==> src/rtl/muldiv_iter_unit.sv <==
// muldiv_iter_unit: iterative signed/unsigned shift-add multiplier and restoring divider
module muldiv_iter_unit #(
  parameter int WIDTH = 32
) (
  input  logic               cpu_clk_50M,
  input  logic               cpu_rst,
  input  logic               start_i,
  input  logic [1:0]         op_i,
  input  logic [WIDTH-1:0]   src1_i,
  input  logic [WIDTH-1:0]   src2_i,
  input  logic               cancel_i,
  output logic               busy_o,
  output logic               done_o,
  output logic [2*WIDTH-1:0] res_o,
  output logic               dbz_o
);
  localparam int CW = $clog2(WIDTH) + 1;
  typedef enum logic [2:0] {IDLE, MUL, DIV, FIX, DONE} state_t;
  state_t state, state_n;
  logic [2*WIDTH-1:0] acc, mul_next, div_next, fix_res;
  logic [WIDTH-1:0] opnd, mag1, mag2, quo, rem, rdiff;
  logic [WIDTH:0] msum, trial;
  logic [CW-1:0] cnt;
  logic is_div, sgn1, sgn2, s1, s2, accept, last, ge;
  assign accept = start_i && !cancel_i && state == IDLE;
  assign s1 = !op_i[0] && src1_i[WIDTH-1];
  assign s2 = !op_i[0] && src2_i[WIDTH-1];
  assign mag1 = s1 ? -src1_i : src1_i;
  assign mag2 = s2 ? -src2_i : src2_i;
  assign last = cnt == CW'(WIDTH - 1);
  // multiplier sits in the low half and is consumed LSB first while the product grows in the high half
  assign msum = {1'b0, acc[2*WIDTH-1:WIDTH]} + (acc[0] ? {1'b0, opnd} : '0);
  assign mul_next = {msum, acc[WIDTH-1:1]};
  // dividend shifts out of the low half into the partial remainder; quotient bits shift in
  assign trial = {acc[2*WIDTH-1:WIDTH], acc[WIDTH-1]};
  assign ge = trial >= {1'b0, opnd};
  assign rdiff = trial[WIDTH-1:0] - opnd;
  assign div_next = {ge ? rdiff : trial[WIDTH-1:0], acc[WIDTH-2:0], ge};
  assign quo = acc[WIDTH-1:0];
  assign rem = acc[2*WIDTH-1:WIDTH];
  assign fix_res = is_div ? {(sgn1 ? -rem : rem), ((sgn1 ^ sgn2) ? -quo : quo)}
                          : ((sgn1 ^ sgn2) ? -acc : acc);
  assign busy_o = state == MUL || state == DIV || state == FIX;
  assign done_o = state == DONE;
  always_comb begin
    state_n = state;
    case (state)
      IDLE:    state_n = !accept ? IDLE : !op_i[1] ? MUL : (src2_i == '0) ? DONE : DIV;
      MUL:     state_n = last ? FIX : MUL;
      DIV:     state_n = last ? FIX : DIV;
      FIX:     state_n = DONE;
      default: state_n = IDLE;
    endcase
    if (cancel_i && state != IDLE) state_n = IDLE;
  end
  always_ff @(posedge cpu_clk_50M) begin
    if (cpu_rst) begin
      state <= IDLE;
      acc <= '0;
      opnd <= '0;
      cnt <= '0;
      is_div <= 1'b0;
      sgn1 <= 1'b0;
      sgn2 <= 1'b0;
      res_o <= '0;
      dbz_o <= 1'b0;
    end else begin
      state <= state_n;
      if (accept) begin
        is_div <= op_i[1];
        sgn1 <= s1;
        sgn2 <= s2;
        cnt <= '0;
        opnd <= op_i[1] ? mag2 : mag1;
        acc <= {{WIDTH{1'b0}}, op_i[1] ? mag1 : mag2};
        if (op_i[1] && src2_i == '0) begin
          res_o <= {src1_i, {WIDTH{1'b1}}};
          dbz_o <= 1'b1;
        end
      end else if (state == MUL || state == DIV) begin
        cnt <= cnt + 1'b1;
        acc <= (state == MUL) ? mul_next : div_next;
      end
      if (state == FIX && !cancel_i) begin
        res_o <= fix_res;
        dbz_o <= 1'b0;
      end
    end
  end
endmodule

==> config.mk <==
export PLATFORM = asap7
export DESIGN_NAME = muldiv_iter_unit
export DESIGN_NICKNAME = d
export VERILOG_FILES = /design/src/rtl/muldiv_iter_unit.sv
export SDC_FILE = /design/constraint.sdc
export NUM_CORES = 1
export LEC_CHECK = 0
export ABC_AREA = 1
export BUFFER_PORTS_ARGS = -buffer_cell BUFx4_ASAP7_75t_R
export CAP_MARGIN = 10
export CORE_ASPECT_RATIO = 0.9
export CORE_MARGIN = 1
export CORE_UTILIZATION = 55
export CORNER = BC
export CTS_CLUSTER_SIZE = 28
export DETAILED_ROUTE_END_ITERATION = 12
export GPL_TIMING_DRIVEN = 0
export PLACE_DENSITY = 0.75
export SYNTH_ARGS = -nofsm -noshare
export SYNTH_HDL_FRONTEND = slang
export SYNTH_SLANG_ARGS = --single-unit
==> constraint.sdc <==
# times in ps, capacitances in fF
create_clock -name cpu_clk_50M -period 420 [get_ports cpu_clk_50M]
set_clock_uncertainty 20 [all_clocks]
set_input_delay 84 -clock cpu_clk_50M [delete_from_list [all_inputs] [get_ports cpu_clk_50M]]
set_output_delay 84 -clock cpu_clk_50M [all_outputs]
set_load 5 [all_outputs]
==> metrics.txt, run 1 <==
Rel. slew slack=0.7465; fillers=3109; synth-to-layout area growth=8.664%; syn avg cell area=0.1064 um2; most frequent cells in the layout=INVx1 (431), NAND2x1 (351), NOR2x1 (343), AOI21x1 (300), AO21x1 (234); Max-cap violations=0; die width=27.08 um; Antenna Nets Post-Route=0; setup bufs post-CTS=0; status=completed; core box area=560.3 um2; Total Negative Setup Slacks=0 ps; Worst Hold Depth=3; Crit Path Category=reg2reg; area leader, netlist=DFFHQNx1; die area=665.3 um2; via-per-instance ratio=8.334; CTS Buffer Depth=2; Fin. Hold Viols=0; Synth top area share=0.1620; Final Net Count=3151; diode count=0; Main synth FF type=DFFHQNx1; Seq/Total Area, Yosys=0.1620; drt first pass iters=4; wire length on M3=4650 um; DR DRC count=0; Sink Count=173; Die H=24.57 um; ranking of synthesized cells by area=DFFHQNx1 (16%), AOI21x1 (11%), NAND2x1 (9.9%), NOR2x1 (9.6%), OAI21x1 (7.9%); asr flop ratio synth=0; wire per inst=3.083 um; Synth Net Count=2997; CP required=454 ps; Top Ports=137; Cells after Synth=2925; layout cell share with drive strength beyond 1=0.2656; CP endpoint kind=register; Overall Global Routing Usage=0.1783; Worst IR Drop VDD=0.004839 V; M2 Routed Length=3163 um; pre-CTS WS=34.68 ps; vias in the first global route=23810; distinct cell type count after synthesis=42; Final Slew Violations=0; Vias=27140; H-tree levels=4; final instance area=338.3 um2; Starting Density=0.5556; global-route wire length before repair=14320 um; minimum clock period=358.5 ps; Ys Warns=1; Final WS setup=61.53 ps; M4 wire len=1827 um; CTS clk-pin slew, worst paths=12 ps; crit share post-route=0.8535; row cnt=83; total grt overflow=0; post-synthesis cell area=311.3 um2; CP Buf/Inv Count=3; Detailed Place HPWL=8473 um; hold_buf cts=0; TritonCTS clock tree=done; Hold/Removal Path Class=in2reg; slowest cell delay on critical path=45 ps; Cell Area, Placed=329.9 um2; RSZ-0062 raised after global routing=no; Arrival @ worst endpoint=392 ps; Cell Pwr Density=10630 mW/mm2; slowest CP cell=DFFHQNx1; Inserted Clock Buffers=17; crit path launch type=register; Port Buffers=135; critical path depth=14; Fmax=2790 MHz; Seq cells post-synth=173; largest net degree at the start of global routing=17; worst r2r path cells=14; CP max FO=8; Worst-Skew Late Latency=69 ps; Root Buffer=BUFx8; worst-path cell chain=BUFx2 > INVx2 > AND2x2 > INVx1 > FAx1 > NAND3x1 > AOI21x1 > AOI21x1 > NOR2x1 > NOR2x1 > XOR2x2 > AO21x1 > NOR2x1 > AOI21x1; most common cell after layout, fill and taps aside=INVx1; Final Setup Violations=0; Largest delay share family, worst path=simple AND/OR/NAND/NOR gates; post-cts resize count=0; Least-Margin Pin Slew=81.11 ps; First DRT Iteration DRCs=473; final WL=10040 um; RD Place Congestion=0.7053; P_leak=234.1 nW
per-stage QoR:
step | cells | hold slack [ps] | power [mW] | utilization
6_report | 3257 | 17.10 | 3.594 | 0.6038
4_1_cts | 3257 | 17.55 | 3.551 | 0.6038
3_5_place_dp | 3226 | 17.31 | 2.717 | 0.5889
2_1_floorplan | 2925 | 15.07 | 2.435 | -
5_1_grt | 3257 | 16.73 | 3.660 | 0.6038
3_3_place_gp | 3226 | 16.83 | 2.702 | 0.5889
worst min-delay path, cell delays in order:
cell and delay (ps):
BUFx4 18, OAI21x1 10, NOR2x1 6
synthesized netlist by cell type, drive strengths merged, types with 20 or more instances:
| library cell | n |
|---|---|
| NAND2 | 361 |
| BUF | 159 |
| AND2 | 121 |
| XOR2 | 134 |
| AND3 | 72 |
| AOI21 | 300 |
| INV | 440 |
| NOR2 | 352 |
| DFFHQN | 173 |
| OAI21 | 212 |
| OR2 | 20 |
| NAND3 | 48 |
| AO21 | 234 |
| XNOR2 | 32 |
| OA211 | 44 |
| OA21 | 116 |
state kept, by name, summed over array words and instances (netlist names):
signal / count
is_div: 1
sgn2: 1
opnd: 32
cnt: 6
dbz_o: 1
res_o: 64
sgn1: 1
state: 3
acc: 64
per-layer routing:
layer  global-route usage  part of all wire  vias up
M7                      0                 0        -
M6               0.001492            0.0027        0
M5                0.04684             0.037       21
M4                0.08959              0.18      335
M3                 0.3494              0.46     2598
M2                 0.3849              0.32    14440
M1                      -                 -     9751
path summary, 6_finish.rpt:
kind | startpoint | endpoint | slack [ps]
min reg2reg | res_o[32] | res_o[32] | 17
max | acc[32] | acc[41] | 62
min | src1_i[9] | res_o[41] | 17
max reg2reg | acc[32] | acc[41] | 62
cell type report:
| cell class | count | area [um2] | share of cell area |
|---|---|---|---|
| Clock inverter | 7 | 0.6707 | 0.001983 |
| Buffer | 159 | 13.17 | 0.03892 |
| Clock buffer | 24 | 7.684 | 0.02271 |
| Inverter | 440 | 19.38 | 0.05728 |
| Timing Repair Buffer | 135 | 13.78 | 0.04073 |
| Multi-Input combinational cell | 2153 | 228.3 | 0.6749 |
| Sequential cell | 173 | 50.45 | 0.1491 |
| Tap cell | 166 | 4.841 | 0.01431 |
power by group:
group | switching [mW] | total, mW | internal (mW) | leakage [nW]
logic | 1.24 | 2.03 | 0.785 | 197
registers | 0.0352 | 0.714 | 0.679 | 28.4
clock network | 0.306 | 0.853 | 0.547 | 8.31
cells by family after synthesis:
kind of cell | Yosys count | synth area share
buffers and inverters | 599 | 0.1045
and+or+nand+nor | 1026 | 0.3095
AOI/OAI and AO/OA | 958 | 0.3366
xor gates and xnor gates | 166 | 0.08561
adders and majority gates | 3 | 0.001733
DFF | 173 | 0.1620
No activity file was read; power rests on OpenSTA's default activity.
==> run 2: changes to the inputs <==
--- a/config.mk
+++ b/config.mk
@@ -8,14 +8,16 @@
 export ABC_AREA = 1
 export BUFFER_PORTS_ARGS = -buffer_cell BUFx4_ASAP7_75t_R
 export CAP_MARGIN = 10
+export CELL_PAD_IN_SITES_DETAIL_PLACEMENT = 0
+export CELL_PAD_IN_SITES_GLOBAL_PLACEMENT = 1
 export CORE_ASPECT_RATIO = 0.9
 export CORE_MARGIN = 1
-export CORE_UTILIZATION = 55
+export CORE_UTILIZATION = 49
 export CORNER = BC
 export CTS_CLUSTER_SIZE = 28
 export DETAILED_ROUTE_END_ITERATION = 12
 export GPL_TIMING_DRIVEN = 0
-export PLACE_DENSITY = 0.75
+export PLACE_DENSITY_LB_ADDON = 0.1
 export SYNTH_ARGS = -nofsm -noshare
 export SYNTH_HDL_FRONTEND = slang
 export SYNTH_SLANG_ARGS = --single-unit
==> run 2 against run 1 <==
Against the previous run: register-to-register slack worse by 4 ps; critical path depth stayed put; die area is 11% higher.
==> metrics.txt, run 2 (synthesis gave the netlist of run 1 again) <==
CP endpoint kind=register (unchanged); Rel. slew slack=0.7410 (was 0.7465); TritonCTS clock tree=done (unchanged); Root Buffer=BUFx8 (unchanged); sequential power share=0.203 (was 0.199); die area=740.3 um2 (was 665.3 um2); wire length on M3=4898 um (was 4650 um); worst-path cell chain=BUFx2 > INVx2 > AND2x2 > INVx1 > FAx1 > NAND3x1 > AOI21x1 > AOI21x1 > NOR2x1 > NOR2x1 > XOR2x2 > AO21x1 > NOR2x1 > AOI21x1 (unchanged); RD Place Congestion=0.6830 (was 0.7053); layout cell share with drive strength beyond 1=0.2658 (was 0.2656); global-route wire length before repair=15140 um (was 14320 um); Port Buffers=135 (unchanged); CTS clk-pin slew, worst paths=13 ps (was 12 ps); most frequent cells in the layout=INVx1 (431), NAND2x1 (351), NOR2x1 (343), AOI21x1 (300), AO21x1 (234) (unchanged); Vias=27000 (was 27140); crit path launch type=register (unchanged); Largest delay share family, worst path=simple AND/OR/NAND/NOR gates (unchanged); largest net degree at the start of global routing=17 (unchanged); slowest cell delay on critical path=44 ps (was 45 ps); via-per-instance ratio=8.149 (was 8.334); Top Ports=137 (unchanged); CP Buf/Inv Count=3 (unchanged); most common cell after layout, fill and taps aside=INVx1 (unchanged); Antenna Nets Post-Route=0 (unchanged); Worst IR Drop VDD=0.006265 V (was 0.004839 V); Int Pwr=1.906 mW (was 2.011 mW); hold_buf cts=0 (unchanged); setup bufs post-CTS=0 (unchanged); Die H=25.91 um (was 24.57 um); RSZ-0062 raised after global routing=no (unchanged); M2 Routed Length=3886 um (was 3163 um); post-cts resize count=0 (unchanged); total grt overflow=0 (unchanged); wire per inst=3.258 um (was 3.083 um); minimum clock period=362.2 ps (was 358.5 ps); clock power share=0.218 (was 0.237); Hold/Removal Path Class=reg2reg (was in2reg); Pwr Total=3.525 mW (was 3.594 mW); CTS Buffer Depth=2 (unchanged); CP required=452 ps (was 454 ps); Cell Pwr Density=10390 mW/mm2 (was 10630 mW/mm2); Overall Global Routing Usage=0.1726 (was 0.1783); Crit Path Category=reg2reg (unchanged); Comb pwr share=0.580 (was 0.564); Largest regs=acc (64), res_o (64), opnd (32) (unchanged); drt first pass iters=4 (unchanged); Psw=1.619 mW (was 1.583 mW); Final Non-Filler Cells=3313 (was 3257); DR DRC count=0 (unchanged); Worst-Skew Late Latency=73 ps (was 69 ps); final hold slack=16.40 ps (was 17.10 ps); Starting Density=0.4942 (was 0.5556); row cnt=88 (was 83); Detailed Place HPWL=9184 um (was 8473 um); sw frac=0.4593 (was 0.4403); fillers=3590 (was 3109); Inserted Clock Buffers=17 (unchanged); vias in the first global route=23300 (was 23810); Max-cap violations=0 (unchanged); CP max FO=8 (unchanged); status=completed (unchanged); Fmax=2761 MHz (was 2790 MHz); Total Negative Setup Slacks=0 ps (unchanged); diode count=0 (unchanged); Fin. Hold Viols=0 (unchanged); M4 wire len=1693 um (was 1827 um); Sink Count=173 (unchanged); Final Net Count=3151 (unchanged); DP Cell Count=3281 (was 3226); Final Setup Violations=0 (unchanged); core box area=630.0 um2 (was 560.3 um2); Final Slew Violations=0 (unchanged); crit share post-route=0.8625 (was 0.8535); First DRT Iteration DRCs=431 (was 473); synth-to-layout area growth=8.973% (was 8.664%); P_leak=232.9 nW (was 234.1 nW); Arrival @ worst endpoint=394 ps (was 392 ps); final WL=10790 um (was 10040 um); Least-Margin Pin Slew=82.87 ps (was 81.11 ps); slowest CP cell=DFFHQNx1 (unchanged); H-tree levels=4 (unchanged); die width=28.57 um (was 27.08 um)
[run 2: final timing paths]
kind / from / endpoint / cells past startpoint / slack [ps]
min: res_o[32] / res_o[32] / 1 / 16
max reg2reg: acc[32] / acc[41] / 14 / 58
max: acc[32] / acc[41] / 14 / 58
min reg2reg: res_o[32] / res_o[32] / 1 / 16
[run 2: routing by layer]
layer	global-route usage	part of all wire
M2	0.3922	0.36
M4	0.08457	0.16
M6	0	0.00074
M7	0	0
M3	0.3296	0.45
M5	0.03586	0.028
[run 2: cell type report]
type	count	area, um2	share of cell area
sequential	173	50.45	0.1487
buffer	159	13.17	0.03881
timing repair buffer	135	13.78	0.04061
inverter	440	19.38	0.05712
clock buffer	21	6.080	0.01792
tap	221	6.444	0.01900
clock inverter	11	1.633	0.004813
multi-input combinational	2153	228.3	0.6730
[run 2: worst register-to-register path, delay by kind of cell (launching register included)]
| family | cells | stage delay, ps |
|---|---|---|
| AOI/OAI and AO/OA | 4 | 69 |
| xor gates and xnor gates | 1 | 29 |
| adders and majority gates | 1 | 25 |
| and+or+nand+nor | 5 | 91 |
| DFF | 1 | 44 |
| buffers and inverters | 3 | 71 |
[run 2: power groups by stage]
| stage | logic [mW] | clock network, mW | registers (mW) |
|---|---|---|---|
| after floorplan | 1.71 | 0 | 0.727 |
| after global placement | 2.00 | 0 | 0.733 |
| after detailed placement | 2.01 | 0 | 0.733 |
| after CTS | 2.01 | 0.765 | 0.714 |
| after global routing | 2.10 | 0.788 | 0.715 |
| final | 2.04 | 0.767 | 0.714 |
[run 2: metrics by stage]
| step | area [um2] | setup WS, ps | util |
|---|---|---|---|
| detailed placement | 331.5 | 26.63 | 0.5263 |
| CTS | 339.2 | 62.87 | 0.5385 |
| finish | 339.2 | 57.76 | 0.5385 |
| floorplan | 311.3 | 99.79 | - |
| global route | 339.2 | 45.37 | 0.5385 |
| global placement | 331.5 | 26.75 | 0.5263 |
==> run 3: changes to the inputs <==
--- a/config.mk
+++ b/config.mk
@@ -6,13 +6,13 @@
 export NUM_CORES = 1
 export LEC_CHECK = 0
 export ABC_AREA = 1
-export BUFFER_PORTS_ARGS = -buffer_cell BUFx4_ASAP7_75t_R
+export BUFFER_PORTS_ARGS = -buffer_cell BUFx2_ASAP7_75t_R
 export CAP_MARGIN = 10
 export CELL_PAD_IN_SITES_DETAIL_PLACEMENT = 0
 export CELL_PAD_IN_SITES_GLOBAL_PLACEMENT = 1
 export CORE_ASPECT_RATIO = 0.9
 export CORE_MARGIN = 1
-export CORE_UTILIZATION = 49
+export CORE_UTILIZATION = 52
 export CORNER = BC
 export CTS_CLUSTER_SIZE = 28
 export DETAILED_ROUTE_END_ITERATION = 12
==> constraint.sdc (replaced) <==
# times in ps, capacitances in fF
create_clock -name cpu_clk_50M -period 438 [get_ports cpu_clk_50M]
set_clock_uncertainty 20 [all_clocks]
set_input_delay 87.6 -clock cpu_clk_50M [delete_from_list [all_inputs] [get_ports cpu_clk_50M]]
set_output_delay 87.6 -clock cpu_clk_50M [all_outputs]
set_load 5 [all_outputs]
==> run 3 against run 2 <==
Against the previous run: design area down 1.2%; final cell count down 0.24%; critical path type unchanged; via count up 0.26%; critical endpoint unchanged; highest routed layer is now M7; wire length fell by 2.8%; maximum frequency increased by 1.6%; combinational power decreased by 4%; sequential power fell by 3.9%; flip-flop and latch count stayed put; largest cell class unchanged; first-iteration DRC count grew 26%; register-to-register slack improved by 24 ps; die area decreased by 5.4%; clock power about the same.
==> metrics.txt, run 3 (synthesis gave the netlist of run 1 again) <==
Crit Path Category=reg2reg (unchanged); CTS clk-pin slew, worst paths=13 ps (about the same); Sink Count=173 (unchanged); Root Buffer=BUFx8 (unchanged); Int Pwr=1.868 mW (was 1.906 mW); Largest regs=acc (64), res_o (64), opnd (32) (unchanged); Worst Hold Depth=1 (unchanged); hold_buf cts=0 (unchanged); Inserted Clock Buffers=17 (unchanged); Die H=25.21 um (was 25.91 um); Max-cap violations=0 (unchanged); FF-to-FF End=acc[41] (unchanged); worst r2r path cells=15 (was 14); crit path launch type=register (unchanged); Detailed Place HPWL=8944 um (was 9184 um); global-route wire length before repair=14680 um (was 15140 um); RD Place Congestion=0.6830 (unchanged); Worst IR Drop VDD=0.004392 V (was 0.006265 V); TritonCTS clock tree=done (unchanged); Reg2Reg Setup Slack=81 ps (was 58 ps); Final Net Count=3151 (unchanged); wire per inst=3.175 um (was 3.258 um); H-tree levels=4 (unchanged); P_leak=228.6 nW (was 232.9 nW); largest net degree at the start of global routing=17 (unchanged); Top Ports=137 (unchanged); setup bufs post-CTS=0 (unchanged); Psw=1.536 mW (was 1.619 mW); Total Negative Setup Slacks=0 ps (unchanged); final WL=10500 um (was 10790 um); Final Setup Violations=0 (unchanged); core box area=591.1 um2 (was 630.0 um2); Min-Delay Endpoint=res_o[32] (unchanged); Overall Global Routing Usage=0.1773 (was 0.1726); RSZ-0062 raised after global routing=no (unchanged); status=completed (unchanged); minimum clock period=356.5 ps (was 362.2 ps); Worst-Skew Late Latency=71 ps (was 73 ps); Antenna Nets Post-Route=0 (unchanged); Hold/Removal Path Class=reg2reg (unchanged); vias in the first global route=22910 (was 23300); total grt overflow=0 (unchanged); Comb pwr share=0.574 (was 0.580); row cnt=85 (was 88); Pwr Total=3.404 mW (was 3.525 mW); diode count=0 (unchanged); Port Buffers=135 (unchanged); Fin. Hold Viols=0 (unchanged); die width=27.79 um (was 28.57 um); First DRT Iteration DRCs=541 (was 431); Rel. slew slack=0.7474 (was 0.7410); CP max FO=10 (was 8); Arrival @ worst endpoint=389 ps (was 394 ps); die area=700.7 um2 (was 740.3 um2); Least-Margin Pin Slew=80.82 ps (was 82.87 ps); hold_sp=res_o[32] (unchanged); CP required=471 ps (was 452 ps); Fmax=2805 MHz (was 2761 MHz); Vias=27070 (was 27000); Starting Density=0.5266 (was 0.4942); final hold slack=16.82 ps (was 16.40 ps); Cell Pwr Density=10150 mW/mm2 (was 10390 mW/mm2); most frequent cells in the layout=INVx1 (431), NAND2x1 (351), NOR2x1 (343), AOI21x1 (300), BUFx2 (245) (was INVx1 (431), NAND2x1 (351), NOR2x1 (343), AOI21x1 (300), AO21x1 (234)); Critical R2R Launch=acc[0] (was acc[32]); Final Slew Violations=0 (unchanged); synth-to-layout area growth=7.713% (was 8.973%); post-cts resize count=0 (unchanged); drt first pass iters=4 (unchanged); layout cell share with drive strength beyond 1=0.2658 (unchanged); sequential power share=0.201 (was 0.203); most common cell after layout, fill and taps aside=INVx1 (unchanged); crit share post-route=0.8140 (was 0.8625); clock power share=0.225 (was 0.218); CP endpoint kind=register (unchanged); DR DRC count=0 (unchanged); via-per-instance ratio=8.190 (was 8.149); sw frac=0.4513 (was 0.4593); CTS Buffer Depth=2 (unchanged)
run 3: cell count changes in the layout (fill, tap and decap cells not counted), sizes merged:
cell | previous run | this run
BUF | 315 | 319
CKINVDC | 2 | 1
INV | 449 | 446
run 3: how the worst max path moves through the flow:
stage	from	depth (start not counted)	to	slack (ps)
6_report	acc[0]	15	acc[41]	81
5_1_grt	acc[0]	15	acc[41]	73
2_1_floorplan	src2_i[1]	13	res_o[37]	114
4_1_cts	acc[0]	15	acc[41]	85
3_3_place_gp	src2_i[0]	14	res_o[37]	40
3_5_place_dp	src2_i[0]	14	res_o[37]	39
run 3: power by group through the flow:
stage               logic, mW  registers (mW)  clock network, mW
floorplan                1.64           0.697                  0
global placement         1.90           0.703                  0
detailed placement       1.91           0.703                  0
CTS                      1.91           0.686              0.767
global route             2.00           0.687              0.786
finish                   1.95           0.686              0.766
run 3: cell type report:
cell class / instances / area [um2]
Timing Repair Buffer: 135 / 9.842
Clock inverter: 7 / 0.9331
Buffer: 159 / 13.17
Fill cell: 3429 / 255.8
Multi-Input combinational cell: 2153 / 228.3
Tap cell: 213 / 6.211
Clock buffer: 25 / 7.028
Inverter: 440 / 19.38
Sequential cell: 173 / 50.45
run 3: critical path, stage by stage, from the launching register on:
cell and delay [ps]:
DFFHQNx1 39, BUFx6f 17, BUFx3 28, NOR2x1 13, AND2x2 19, INVx1 15, FAx1 26, NAND3x1 23
AOI21x1 20, AOI21x1 23, NOR2x1 17, NOR2x1 18, XOR2x2 28, AO21x1 14, NOR2x1 9, AOI21x1 9
run 3: per-stage QoR:
stage               instances  cell area [um2]    util  setup slack, ps
floorplan                2925            311.3       -            114.2
global placement         3273            327.4  0.5538            39.69
detailed placement       3273            327.4  0.5538            38.58
CTS                      3305            335.3  0.5672            85.24
global route             3305            335.3  0.5672            73.44
finish                   3305            335.3  0.5672            81.48
run 3: routing by layer:
| layer | global-route usage | up-vias | wire length, um |
|---|---|---|---|
| M6 | 0.005111 | 2 | 42 |
| M7 | 0.001349 | - | 9 |
| M5 | 0.02593 | 18 | 195 |
| M4 | 0.1007 | 230 | 1929 |
| M2 | 0.4366 | 14730 | 3921 |
| M3 | 0.3063 | 2333 | 4396 |
| M1 | - | 9753 | - |
